**src/rtl/clarvi_bridge_pkg.sv**
```systemverilog
// Shared types and constants for the clarvi variable-latency bridge.
package clarvi_bridge_pkg;

   localparam int BRIDGE_ADDR_WIDTH = 14;
   localparam logic [31:0] BRIDGE_TIMEOUT_DATA = 32'hDEADBEEF;

   typedef enum logic [2:0] {
      IDLE,
      ISSUE,
      WAIT_DATA,
      DONE,
      RESP
   } bridge_state_t;

   typedef struct packed {
      logic [BRIDGE_ADDR_WIDTH-1:0] addr;
      logic [3:0]                   byteenable;
      logic [31:0]                  writedata;
      logic                         is_write;
   } bridge_req_t;

   function automatic int bridge_timer_width(input int cycles);
      return $clog2(cycles + 1);
   endfunction

endpackage

```
**src/rtl/clarvi_bridge_timer.sv**
```systemverilog
// Loadable saturating down-counter; expired_o flags the last enabled cycle
// once the count has run down to zero.
module clarvi_bridge_timer #(
   parameter int WIDTH = 11
) (
   input  logic             clock,
   input  logic             reset,
   input  logic             load_i,
   input  logic [WIDTH-1:0] load_val_i,
   input  logic             en_i,
   output logic             expired_o
);

   logic [WIDTH-1:0] cnt_q, cnt_d;

   always_comb begin
      cnt_d = cnt_q;
      if (load_i)
         cnt_d = load_val_i;
      else if (en_i && (cnt_q != '0))
         cnt_d = cnt_q - WIDTH'(1);
   end

   always_ff @(posedge clock or posedge reset) begin
      if (reset) cnt_q <= '0;
      else       cnt_q <= cnt_d;
   end

   assign expired_o = en_i && (cnt_q == '0);

endmodule

```
**src/rtl/clarvi_latency_bridge.sv**
```systemverilog
// Hides variable slave latency from the fixed 1-cycle-latency clarvi core.
// Define BRIDGE_TIMEOUT_EN to abort transactions stuck for TIMEOUT_CYCLES.
module clarvi_latency_bridge
   import clarvi_bridge_pkg::*;
#(
   parameter int ADDR_WIDTH     = BRIDGE_ADDR_WIDTH,
   parameter int TIMEOUT_CYCLES = 1024
) (
   input  logic                  clock,
   input  logic                  reset,
   input  logic [ADDR_WIDTH-1:0] avs_address,
   input  logic [3:0]            avs_byteenable,
   input  logic                  avs_read,
   input  logic                  avs_write,
   input  logic [31:0]           avs_writedata,
   output logic                  avs_waitrequest,
   output logic [31:0]           avs_readdata,
   output logic                  avs_readdatavalid,
   output logic [ADDR_WIDTH-1:0] avm_address,
   output logic [3:0]            avm_byteenable,
   output logic                  avm_read,
   output logic                  avm_write,
   output logic [31:0]           avm_writedata,
   input  logic                  avm_waitrequest,
   input  logic [31:0]           avm_readdata,
   input  logic                  avm_readdatavalid,
   output logic                  timeout_error
);

   bridge_state_t state_q, state_d;
   bridge_req_t   req_q, req_d;
   logic [31:0]   rdata_q, rdata_d;
   logic          avm_read_q, avm_write_q;
   logic          tmo_expire;

`ifdef BRIDGE_TIMEOUT_EN
   localparam int TMR_W = bridge_timer_width(TIMEOUT_CYCLES);
   // Loaded one short so expiry lands on the TIMEOUT_CYCLES-th busy cycle.
   localparam logic [TMR_W-1:0] TMR_LOAD = TMR_W'(TIMEOUT_CYCLES - 1);

   logic tmr_load, tmr_en;
   logic tmo_err_q;

   assign tmr_load = (state_d == ISSUE) && (state_q != ISSUE);
   assign tmr_en   = (state_q == ISSUE) || (state_q == WAIT_DATA);

   clarvi_bridge_timer #(
      .WIDTH (TMR_W)
   ) u_timer (
      .clock      (clock),
      .reset      (reset),
      .load_i     (tmr_load),
      .load_val_i (TMR_LOAD),
      .en_i       (tmr_en),
      .expired_o  (tmo_expire)
   );

   always_ff @(posedge clock or posedge reset) begin
      if (reset)           tmo_err_q <= 1'b0;
      else if (tmo_expire) tmo_err_q <= 1'b1;
   end

   assign timeout_error = tmo_err_q;
`else
   assign tmo_expire    = 1'b0;
   assign timeout_error = 1'b0;
`endif

   always_comb begin
      state_d = state_q;
      req_d   = req_q;
      rdata_d = rdata_q;
      case (state_q)
         IDLE, RESP: begin
            state_d = IDLE;
            if (avs_read || avs_write) begin
               req_d.addr       = BRIDGE_ADDR_WIDTH'(avs_address);
               req_d.byteenable = avs_byteenable;
               req_d.writedata  = avs_writedata;
               req_d.is_write   = avs_write;
               state_d          = ISSUE;
            end
         end
         ISSUE: begin
            if (tmo_expire) begin
               state_d = DONE;
               if (!req_q.is_write) rdata_d = BRIDGE_TIMEOUT_DATA;
            end else if (!avm_waitrequest) begin
               state_d = req_q.is_write ? DONE : WAIT_DATA;
            end
         end
         WAIT_DATA: begin
            if (tmo_expire) begin
               state_d = DONE;
               rdata_d = BRIDGE_TIMEOUT_DATA;
            end else if (avm_readdatavalid) begin
               state_d = DONE;
               rdata_d = avm_readdata;
            end
         end
         DONE:    state_d = req_q.is_write ? IDLE : RESP;
         default: state_d = IDLE;
      endcase
   end

   // Slave strobes are registered from the next state so they never see a
   // combinational path from the core side.
   always_ff @(posedge clock or posedge reset) begin
      if (reset) begin
         state_q     <= IDLE;
         req_q       <= '0;
         rdata_q     <= '0;
         avm_read_q  <= 1'b0;
         avm_write_q <= 1'b0;
      end else begin
         state_q     <= state_d;
         req_q       <= req_d;
         rdata_q     <= rdata_d;
         avm_read_q  <= (state_d == ISSUE) && !req_d.is_write;
         avm_write_q <= (state_d == ISSUE) &&  req_d.is_write;
      end
   end

   assign avs_waitrequest   = (state_q != DONE);
   assign avs_readdatavalid = (state_q == RESP);
   assign avs_readdata      = rdata_q;

   assign avm_address    = ADDR_WIDTH'(req_q.addr);
   assign avm_byteenable = req_q.byteenable;
   assign avm_writedata  = req_q.writedata;
   assign avm_read       = avm_read_q;
   assign avm_write      = avm_write_q;

endmodule

```
**config.mk**
```make
export PLATFORM = asap7
export DESIGN_NAME = clarvi_latency_bridge
export DESIGN_NICKNAME = d
export VERILOG_FILES = /design/src/rtl/clarvi_bridge_pkg.sv /design/src/rtl/clarvi_bridge_timer.sv /design/src/rtl/clarvi_latency_bridge.sv
export SDC_FILE = /design/constraint.sdc
export NUM_CORES = 1
export LEC_CHECK = 0
export BUFFER_PORTS_ARGS = -buffer_cell BUFx2_ASAP7_75t_R
export CAP_MARGIN = 20
export CORE_ASPECT_RATIO = 1.1
export CORE_UTILIZATION = 45
export CORNER = TC
export CTS_CLUSTER_SIZE = 28
export DETAILED_ROUTE_END_ITERATION = 8
export HOLD_SLACK_MARGIN = 8.0
export PLACE_DENSITY_LB_ADDON = 0.12
export SYNTH_ARGS = -nofsm -noshare
export SYNTH_HDL_FRONTEND = slang
export SYNTH_SLANG_ARGS = --single-unit
```
**constraint.sdc**
```tcl
# times in ps, capacitances in fF
create_clock -name clock -period 240 [get_ports clock]
set_input_delay 0 -clock clock [delete_from_list [all_inputs] [get_ports clock]]
set_output_delay 0 -clock clock [all_outputs]
set_load 2 [all_outputs]
```
==> results of run 1 <==
-- registers in the layout, indices dropped and copies added (netlist names) --
name            flops
avm_writedata      32
avs_readdata       32
avm_address        14
avm_byteenable      4
state_q             3
avm_read            1
avm_write           1
req_q               1
-- worst max-delay path, stage by stage, from the launching register on --
cell	delay, ps
DFFASRHQNx1	67
BUFx3	27
INVx2	8
OR4x2	59
INVx6	31
OA21x2	31
-- logic make-up after synthesis --
| logic type | share of synthesized area [%] |
|---|---|
| DFF | 55.40 |
| buffers and inverters | 15.91 |
| other | 0.1453 |
| AOI/OAI and AO/OA | 14.99 |
| and+or+nand+nor | 13.56 |
-- where the power goes --
group          switching [mW]  internal, mW
Clock                   0.152         0.129
Combinational           0.581         0.657
Sequential             0.0637         0.766
-- stage by stage --
step | cell area (um2) | setup slack [ps]
detailed placement | 75.13 | 2.203
finish | 96.53 | -3.195
CTS | 87.93 | -0.3431
global route | 96.53 | -8.825
floorplan | 64.02 | 8.594
global placement | 75.13 | 6.360
-- worst min-delay path by stage --
stage	from	endpoint
floorplan	avs_write	req_q[0]
global placement	reset	avm_address[10]
detailed placement	reset	avm_address[2]
CTS	avs_writedata[16]	avm_writedata[16]
global route	reset	avm_write
finish	avm_waitrequest	state_q[1]
-- metal layers --
layer,track usage (%),wire length (um),vias up,share of wire [%]
M7,0,0,-,0
M6,0,0,0,0
M5,3.386,83,0,5.4
M4,4.216,183,96,12
M3,17.88,748,370,49
M2,19.35,508,2810,33
M1,-,-,2100,-
-- timing repair --
item,4_1_cts,5_1_grt
cloned,0,1
endpoints found under the setup margin,25,63
pin swaps,1,3
gates resized for setup,1,2
hold endpoints to repair,174,78
setup buffers,0,3
hold buffers,149,110
-- synthesized netlist by cell type --
library cell  count  area (um2)
NAND2x1           1     0.08748
OA211x2           1      0.1166
INVx2             1     0.05832
OR3x1             2      0.1750
BUFx8             3      0.5249
AO21x1            2      0.1750
INVx1            92       4.024
TIEHIx1           1     0.04374
AND3x1            3      0.2624
OR4x2             1      0.1166
NOR2x1            1     0.08748
OR2x2            83       7.261
TIELOx1           1     0.04374
INVx4             1     0.08748
AND2x2            2      0.1750
BUFx6f            3      0.4374
DFFASRHQNx1      88       33.36
OAI21x1           1      0.1166
OA21x2           83       8.471
BUFx2            61       4.447
AOI22x1           1      0.1458
-- area by class of cell --
| cell class | count | area [um2] | share of cell area [%] |
|---|---|---|---|
| inverters | 94 | 4.228 | 4.380 |
| repair buffers | 447 | 33.37 | 34.57 |
| flip-flops and latches | 88 | 33.36 | 34.56 |
| multi-input cells | 181 | 17.19 | 17.81 |
| tie cells | 89 | 3.893 | 4.033 |
| clock buffers | 12 | 1.531 | 1.586 |
| well taps | 88 | 2.566 | 2.658 |
| clock inverters | 4 | 0.3937 | 0.4078 |
==> impl_metrics.csv, run 1 <==
group,metric,value,unit
run_status,status,"finished, violations left",
run_status,violations,"negative setup slack",
global_route,grt_pass1_wl,2155,um
critical_path,timing.rr.end,"avs_readdata[28]",
critical_path,endpoint,"avs_readdata[28]",
cts,cts_tree,"done",
critical_path,arrival,291,ps
flow_run,max-cap-violations,0,
timing,clock_skew,3.858,ps
cells_and_area,layout-drive-gt1-share,69.51,%
cts,clk_pin_slew_worst_paths,26,ps
critical_path,rrSetupSlack,-3,ps
critical_path,worstSetupStartpointType,"register",
cts,clk_latency,64,ps
place,hpwl,929.4,um
global_route,groute.usage.overall,9.100,%
cts,root_buffer,"BUFx4",
critical_path,setup.worst_path.start,"state_q[0]",
worst_hold_path,hold_depth,6,
place,gp_congestion,0.5662,
cells_and_area,layout_common_cells,"BUFx2, INVx1, DFFASRHQNx1, TIEHIx1",
floorplan,fp.dieW,13.03,um
synth,ys_types,21,
power,cellLeakagePower,75.08,nW
power,vdd_drop_max,11.99,mV
routing,dr.pass1.iters,4,
worst_hold_path,hold_class,"primary input to register",
timing,fmax,4.112,GHz
timing,fin_hold_ws,12.55,ps
power,power_density,24340,nW/um2
floorplan,die_h,14.13,um
synth,ys_ff_latch,88,
routing,drt_drc_violations_left,0,
critical_path,crit_type,"register to register",
cts,cts_made_buffers,9,
critical_path,crit_path_end_kind,"register",
timing,fin_ws,-3.195,ps
critical_path,rr_startpoint,"state_q[0]",
routing,drt-vias-per-instance,5.360,
timing,setup_violations,26,
routing,finalWirelength,1524,um
global_route,grt_pass1_vias,4950,
cts,cts_buffer_depth,2,
cts,h-tree-depth,3,
floorplan,fp.coreArea,130.2,um2
cells_and_area,antenna_cells,0,
place,io_buffers,173,
cells_and_area,fill_cells,641,
synth,syn_avg_cell_area,0.1394,um2
timing,drv_slew,0,
routing,wire_per_inst,1.519,um
cells_and_area,final_util,74.13,%
cts,cts_sinks,88,
timing,finalCriticalPeriod,243.2,ps
cells_and_area,finalNetCount,998,
global_route,grt_max_degree,42,
routing,vias,5376,
critical_path,r2r_cells,5,
timing,min_period_over_period,101.3,%
floorplan,dieArea,184.1,um2
power,total_power,2.350,mW
cells_and_area,final_cells,1003,
floorplan,start_util,46.24,%
synth,ys_seq_area_share,55.40,%
cells_and_area,synthToLayoutAreaGrowth,60.32,%
place,dp_cells,724,
synth,synth_cells,432,
timing,worst_pin_slew,121.7,ps
timing,finalSetupTns,-35.14,ps
synth,yosys_warnings,1,
timing,rsz0062_at_grt,"yes",
global_route,overflow,0,
critical_path,worstPathMaxFanout,33,
critical_path,critical_path_required,288,ps
floorplan,num_io_pins,175,
routing,drt_iter0_markers,52,
synth,synth_area,60.22,um2
timing,hold_viol_final,0,
timing,slew_headroom,61.97,%
routing,drtAntennaViolNets,0,
floorplan,fp-row-count,44,
cells_and_area,final_common_cell,"BUFx2",
Power figures use the tool's default switching activity.
==> run 2: changes to the inputs <==
- RECOVER_POWER: unset -> 50
==> run 2 against run 1 <==
  * The flow still finishes with violations (negative setup slack)
  * Core utilization is 0.089 points lower
  * Total power barely moved
  * Global-route usage unchanged
  * Worst hold slack about the same
  * Non-clock buffer count is the same
  * Largest cell class is now registers
==> impl_metrics.csv, run 2 (same netlist as run 1, synthesis figures left out) <==
group,metric,value,unit
critical_path,arrival,291,ps
critical_path,rr_startpoint,"state_q[0]",
cells_and_area,finalNetCount,998,
timing,rsz0062_at_grt,"yes",
critical_path,rrSetupSlack,-3,ps
flow_run,max-cap-violations,0,
routing,vias,5381,
global_route,grt_pass1_vias,4950,
routing,wire_per_inst,1.519,um
critical_path,worstSetupStartpointType,"register",
worst_hold_path,min_to,"state_q[1]",
cells_and_area,layout_common_cells,"BUFx2, INVx1, DFFASRHQNx1, TIEHIx1",
floorplan,die_h,14.13,um
power,vdd_drop_max,11.99,mV
run_status,violations,"negative setup slack",
power,cellLeakagePower,74.86,nW
cells_and_area,layout-drive-gt1-share,69.40,%
worst_hold_path,hold_depth,6,
cts,cts_sinks,88,
cts,clk_pin_slew_worst_paths,26,ps
cts,root_buffer,"BUFx4",
cells_and_area,synthToLayoutAreaGrowth,60.12,%
worst_hold_path,hold_class,"primary input to register",
critical_path,timing.rr.end,"avs_readdata[28]",
cts,clk_latency,64,ps
global_route,overflow,0,
routing,drt-vias-per-instance,5.365,
floorplan,start_util,46.24,%
floorplan,fp.dieW,13.03,um
worst_hold_path,worstHoldStart,"avm_waitrequest",
cells_and_area,final_common_cell,"BUFx2",
routing,dr.pass1.iters,4,
cts,cts_buffer_depth,2,
timing,hold_viol_final,0,
critical_path,r2r_cells,5,
critical_path,crit_type,"register to register",
routing,wl_m2,507,um
timing,min_period_over_period,101.3,%
routing,finalWirelength,1524,um
place,hpwl,929.4,um
place,dp_slack,2.203,ps
routing,drt_drc_violations_left,0,
floorplan,fp-row-count,44,
routing,m4_length,183,um
routing,drtAntennaViolNets,0,
timing,fmax,4.112,GHz
cts,h-tree-depth,3,
floorplan,num_io_pins,175,
critical_path,critical_path_required,288,ps
cells_and_area,antenna_cells,0,
cts,cts_made_buffers,9,
timing,drv_slew,0,
routing,dr_wl_m3,749,um
power,total_power,2.349,mW
run_status,status,"finished, violations left",
critical_path,crit_path_end_kind,"register",
critical_path,worstPathMaxFanout,33,
timing,finalCriticalPeriod,243.2,ps
routing,drt_iter0_markers,52,
timing,setup_violations,26,
timing,fin_ws,-3.195,ps
place,gp_congestion,0.5662,
floorplan,dieArea,184.1,um2
timing,clock_skew,3.851,ps
cts,cts_tree,"done",
timing,slew_headroom,45.30,%
floorplan,fp.coreArea,130.2,um2
place,io_buffers,173,
global_route,grt_max_degree,42,
global_route,groute.usage.overall,9.100,%
timing,worst_pin_slew,175.0,ps
global_route,grt_pass1_wl,2155,um
power,power_density,24360,nW/um2
-- run 2: cell types whose count changed in the layout (fill, tap and decap cells not counted) --
cell and change:
INVx1 +1, INVx3 -1, BUFx2 +2, BUFx3 -1, BUFx6f -1
-- run 2: critical path, stage by stage, from the launching register on --
cell and delay, ps:
DFFASRHQNx1 67, BUFx3 27, INVx2 8, OR4x2 59, INVx6 31, OA21x2 31
-- run 2: through the flow --
| stage | utilization, % | TNS (ps) | std cells | area, um2 | hold WS [ps] |
|---|---|---|---|---|---|
| after floorplan | - | 0 | 519 | 64.02 | 6.776 |
| after global placement | 57.69 | 0 | 724 | 75.13 | 23.47 |
| after detailed placement | 57.69 | 0 | 724 | 75.13 | 23.95 |
| after CTS | 67.52 | -0.3431 | 889 | 87.93 | -30.71 |
| after global routing | 74.04 | -210.4 | 1003 | 96.42 | 12.13 |
| final | 74.04 | -35.06 | 1003 | 96.42 | 12.55 |
-- run 2: how the worst max path moves through the flow --
| stage | cells after the start | from | to |
|---|---|---|---|
| floorplan | 1 | reset | avm_address[0] |
| global placement | 5 | state_q[0] | avs_readdata[3] |
| detailed placement | 5 | state_q[0] | avs_readdata[9] |
| CTS | 6 | state_q[0] | avs_readdata[29] |
| global route | 5 | state_q[0] | avs_readdata[28] |
| finish | 5 | state_q[0] | avs_readdata[28] |
-- run 2: layout make-up --
type | count | area, um2
fill | 643 | 33.81
clock inverter | 4 | 0.3937
inverter | 94 | 4.199
sequential | 88 | 33.36
tap | 88 | 2.566
tie | 89 | 3.893
timing repair buffer | 447 | 33.29
multi-input combinational | 181 | 17.19
clock buffer | 12 | 1.531
-- run 2: report_power, final --
part | internal [mW] | switching (mW)
sequential | 0.766 | 0.0637
combinational | 0.657 | 0.581
clock | 0.129 | 0.152
total | 1.55 | 0.797
-- run 2: layer usage --
metal,vias to the layer above,share of wire (%),track usage (%)
M7,-,0,0
M6,0,0,0
M5,0,5.4,3.386
M4,96,12,4.216
M3,370,49,17.88
M2,2815,33,19.35
M1,2100,-,-
-- run 2: timing repair --
| action | CTS | global route |
|---|---|---|
| cloned | 0 | 1 |
| resized for setup | 1 | 2 |
| pin swaps | 1 | 3 |
| endpoints found under the setup margin | 25 | 63 |
| setup buffers | 0 | 3 |
| hold buffers | 149 | 110 |
| endpoints found under the hold margin | 174 | 78 |
==> run 3: changes to the inputs <==
- CORE_ASPECT_RATIO: 1.1 -> unset
- REMOVE_ABC_BUFFERS: unset -> 1
==> run 3 against run 2 <==
  * The run still ends with negative setup slack unresolved
  * Core utilization is 0.33 points lower
  * Cell count down 0.60%
  * Die area hardly changed
  * Maximum frequency rose by 1.2%
  * Clock-buffer cell count is 2 higher
  * Non-clock buffer count down 1
  * Total power decreased by 0.94%
  * Design area down 0.29%
  * Register-to-register slack improved by 3 ps
==> impl_metrics.csv, run 3 (same netlist as run 1, synthesis figures left out) <==
group,metric,value,unit
cts,clk_pin_slew_worst_paths,24,ps
power,vdd_drop_max,8.634,mV
power,seq_power_share,35.8,%
cells_and_area,layout-drive-gt1-share,69.33,%
floorplan,fp.coreArea,130.4,um2
place,dp_slack,0.2197,ps
flow_run,max-cap-violations,0,
power,netSwitchingFraction,33.45,%
cts,cts_made_buffers,9,
global_route,grt_max_degree,29,
cells_and_area,antenna_cells,0,
place,hpwl,939.9,um
timing,hold_viol_final,0,
power,p_switching,0.7785,mW
cts,h-tree-depth,3,
cells_and_area,postLayoutCellArea,96.14,um2
power,p_int,1.549,mW
critical_path,worstPathMaxFanout,24,
place,io_buffers,173,
floorplan,start_util,46.17,%
cells_and_area,fill_cells,602,
cts,root_buffer,"BUFx4",
place,gp_congestion,0.5413,
cts,cts_sinks,88,
place,placed_area,75.29,um2
critical_path,arrival,287,ps
timing,rsz0062_at_grt,"yes",
routing,drtAntennaViolNets,0,
routing,drt-vias-per-instance,5.475,
floorplan,fp-row-count,42,
timing,fin_ws,-0.2501,ps
cells_and_area,layout_common_cells,"BUFx2, INVx1, DFFASRHQNx1, TIEHIx1",
global_route,grt_pass1_wl,2205,um
power,power_density,24210,nW/um2
power,clockPowerShare,12.1,%
floorplan,fp.dieW,13.57,um
routing,dr.pass1.iters,4,
critical_path,crit_type,"register to register",
routing,finalWirelength,1560,um
critical_path,worstSetupStartpointType,"register",
timing,setup_violations,1,
power,cellLeakagePower,74.39,nW
cts,cts_tree,"done",
worst_hold_path,hold_class,"primary input to register",
timing,clock_skew,3.463,ps
global_route,overflow,0,
cells_and_area,final_common_cell,"BUFx2",
floorplan,die_h,13.57,um
timing,min_period_over_period,100.1,%
cts,clk_latency,63,ps
global_route,groute.usage.overall,9.313,%
routing,drt_drc_violations_left,0,
cells_and_area,synthToLayoutAreaGrowth,59.66,%
power,p_comb_share,52.1,%
timing,fmax,4.162,GHz
global_route,grt_pass1_vias,4790,
timing,finalCriticalPeriod,240.3,ps
critical_path,crit_path_end_kind,"register",
timing,drv_slew,0,
timing,finalSetupTns,-0.2501,ps
cells_and_area,final_util,73.71,%
routing,drt_iter0_markers,110,
cts,cts_buffer_depth,2,
critical_path,critical_path_required,287,ps
cells_and_area,finalNetCount,997,
floorplan,num_io_pins,175,
floorplan,dieArea,184.1,um2
timing,slew_headroom,62.57,%
routing,vias,5459,
run_status,status,"finished, violations left",
timing,worst_pin_slew,119.8,ps
run_status,violations,"negative setup slack",
routing,wire_per_inst,1.565,um
## run 3: critical path, cell delays in order (launching register included)
cell and delay, ps:
DFFASRHQNx1 68, BUFx3 30, AND2x4 23, OAI21x1 16
BUFx6f 33, OR2x2 26, OA21x2 22
## run 3: power by group through the flow
stage	Clock, mW	Sequential [mW]	Combinational (mW)
final	0.283	0.833	1.21
after global routing	0.298	0.843	1.27
after CTS	0.286	0.833	1.17
after detailed placement	0	0.846	1.11
after global placement	0	0.844	1.10
after floorplan	0	0.843	0.741
## run 3: final cells by class
class                      instances  area (um2)  share of cell area, %
clock buffer                      14       1.852                  1.926
clock inverter                     1     0.07290                0.07583
inverter                          94       4.170                  4.337
multi-input combinational        181       17.25                  17.94
sequential                        88       33.36                  34.70
tap                               84       2.449                  2.548
tie                               89       3.893                  4.049
timing repair buffer             446       33.10                  34.43
## run 3: path summary, 6_finish.rpt
check	slack, ps	endpoint	startpoint	depth (start not counted)
worst max-delay path	-0.3	avm_writedata[16]	state_q[0]	6
max in group asynchronous	163	avm_writedata[31]	reset	6
worst min-delay path	14	state_q[1]	avm_waitrequest	6
worst max register to register	-0.3	avm_writedata[16]	state_q[0]	6
worst min register to register	71	avm_writedata[1]	avm_writedata[1]	2
min in group asynchronous	28	avs_readdata[14]	reset	6
## run 3: routing by layer
| layer | track usage, % | routed length (um) |
|---|---|---|
| M7 | 0 | 0 |
| M6 | 0 | 0 |
| M2 | 20.79 | 531 |
| M3 | 18.02 | 769 |
| M4 | 3.626 | 185 |
| M5 | 3.629 | 74 |
## run 3: per-stage QoR
stage,power (mW),cells,hold WS [ps]
global placement,1.944,722,31.26
detailed placement,1.954,722,33.08
floorplan,1.584,452,6.776
finish,2.327,997,14.29
global route,2.408,997,13.57
CTS,2.286,886,-29.42
## run 3: what timing repair did
item / CTS / global route
endpoints found under the hold margin: 112 / 82
setup buffers: 1 / 1
endpoints found under the setup margin: 50 / 6
pin swaps: 1 / 0
gates cloned: 0 / 0
hold buffers: 148 / 110
resized for setup: 1 / 0
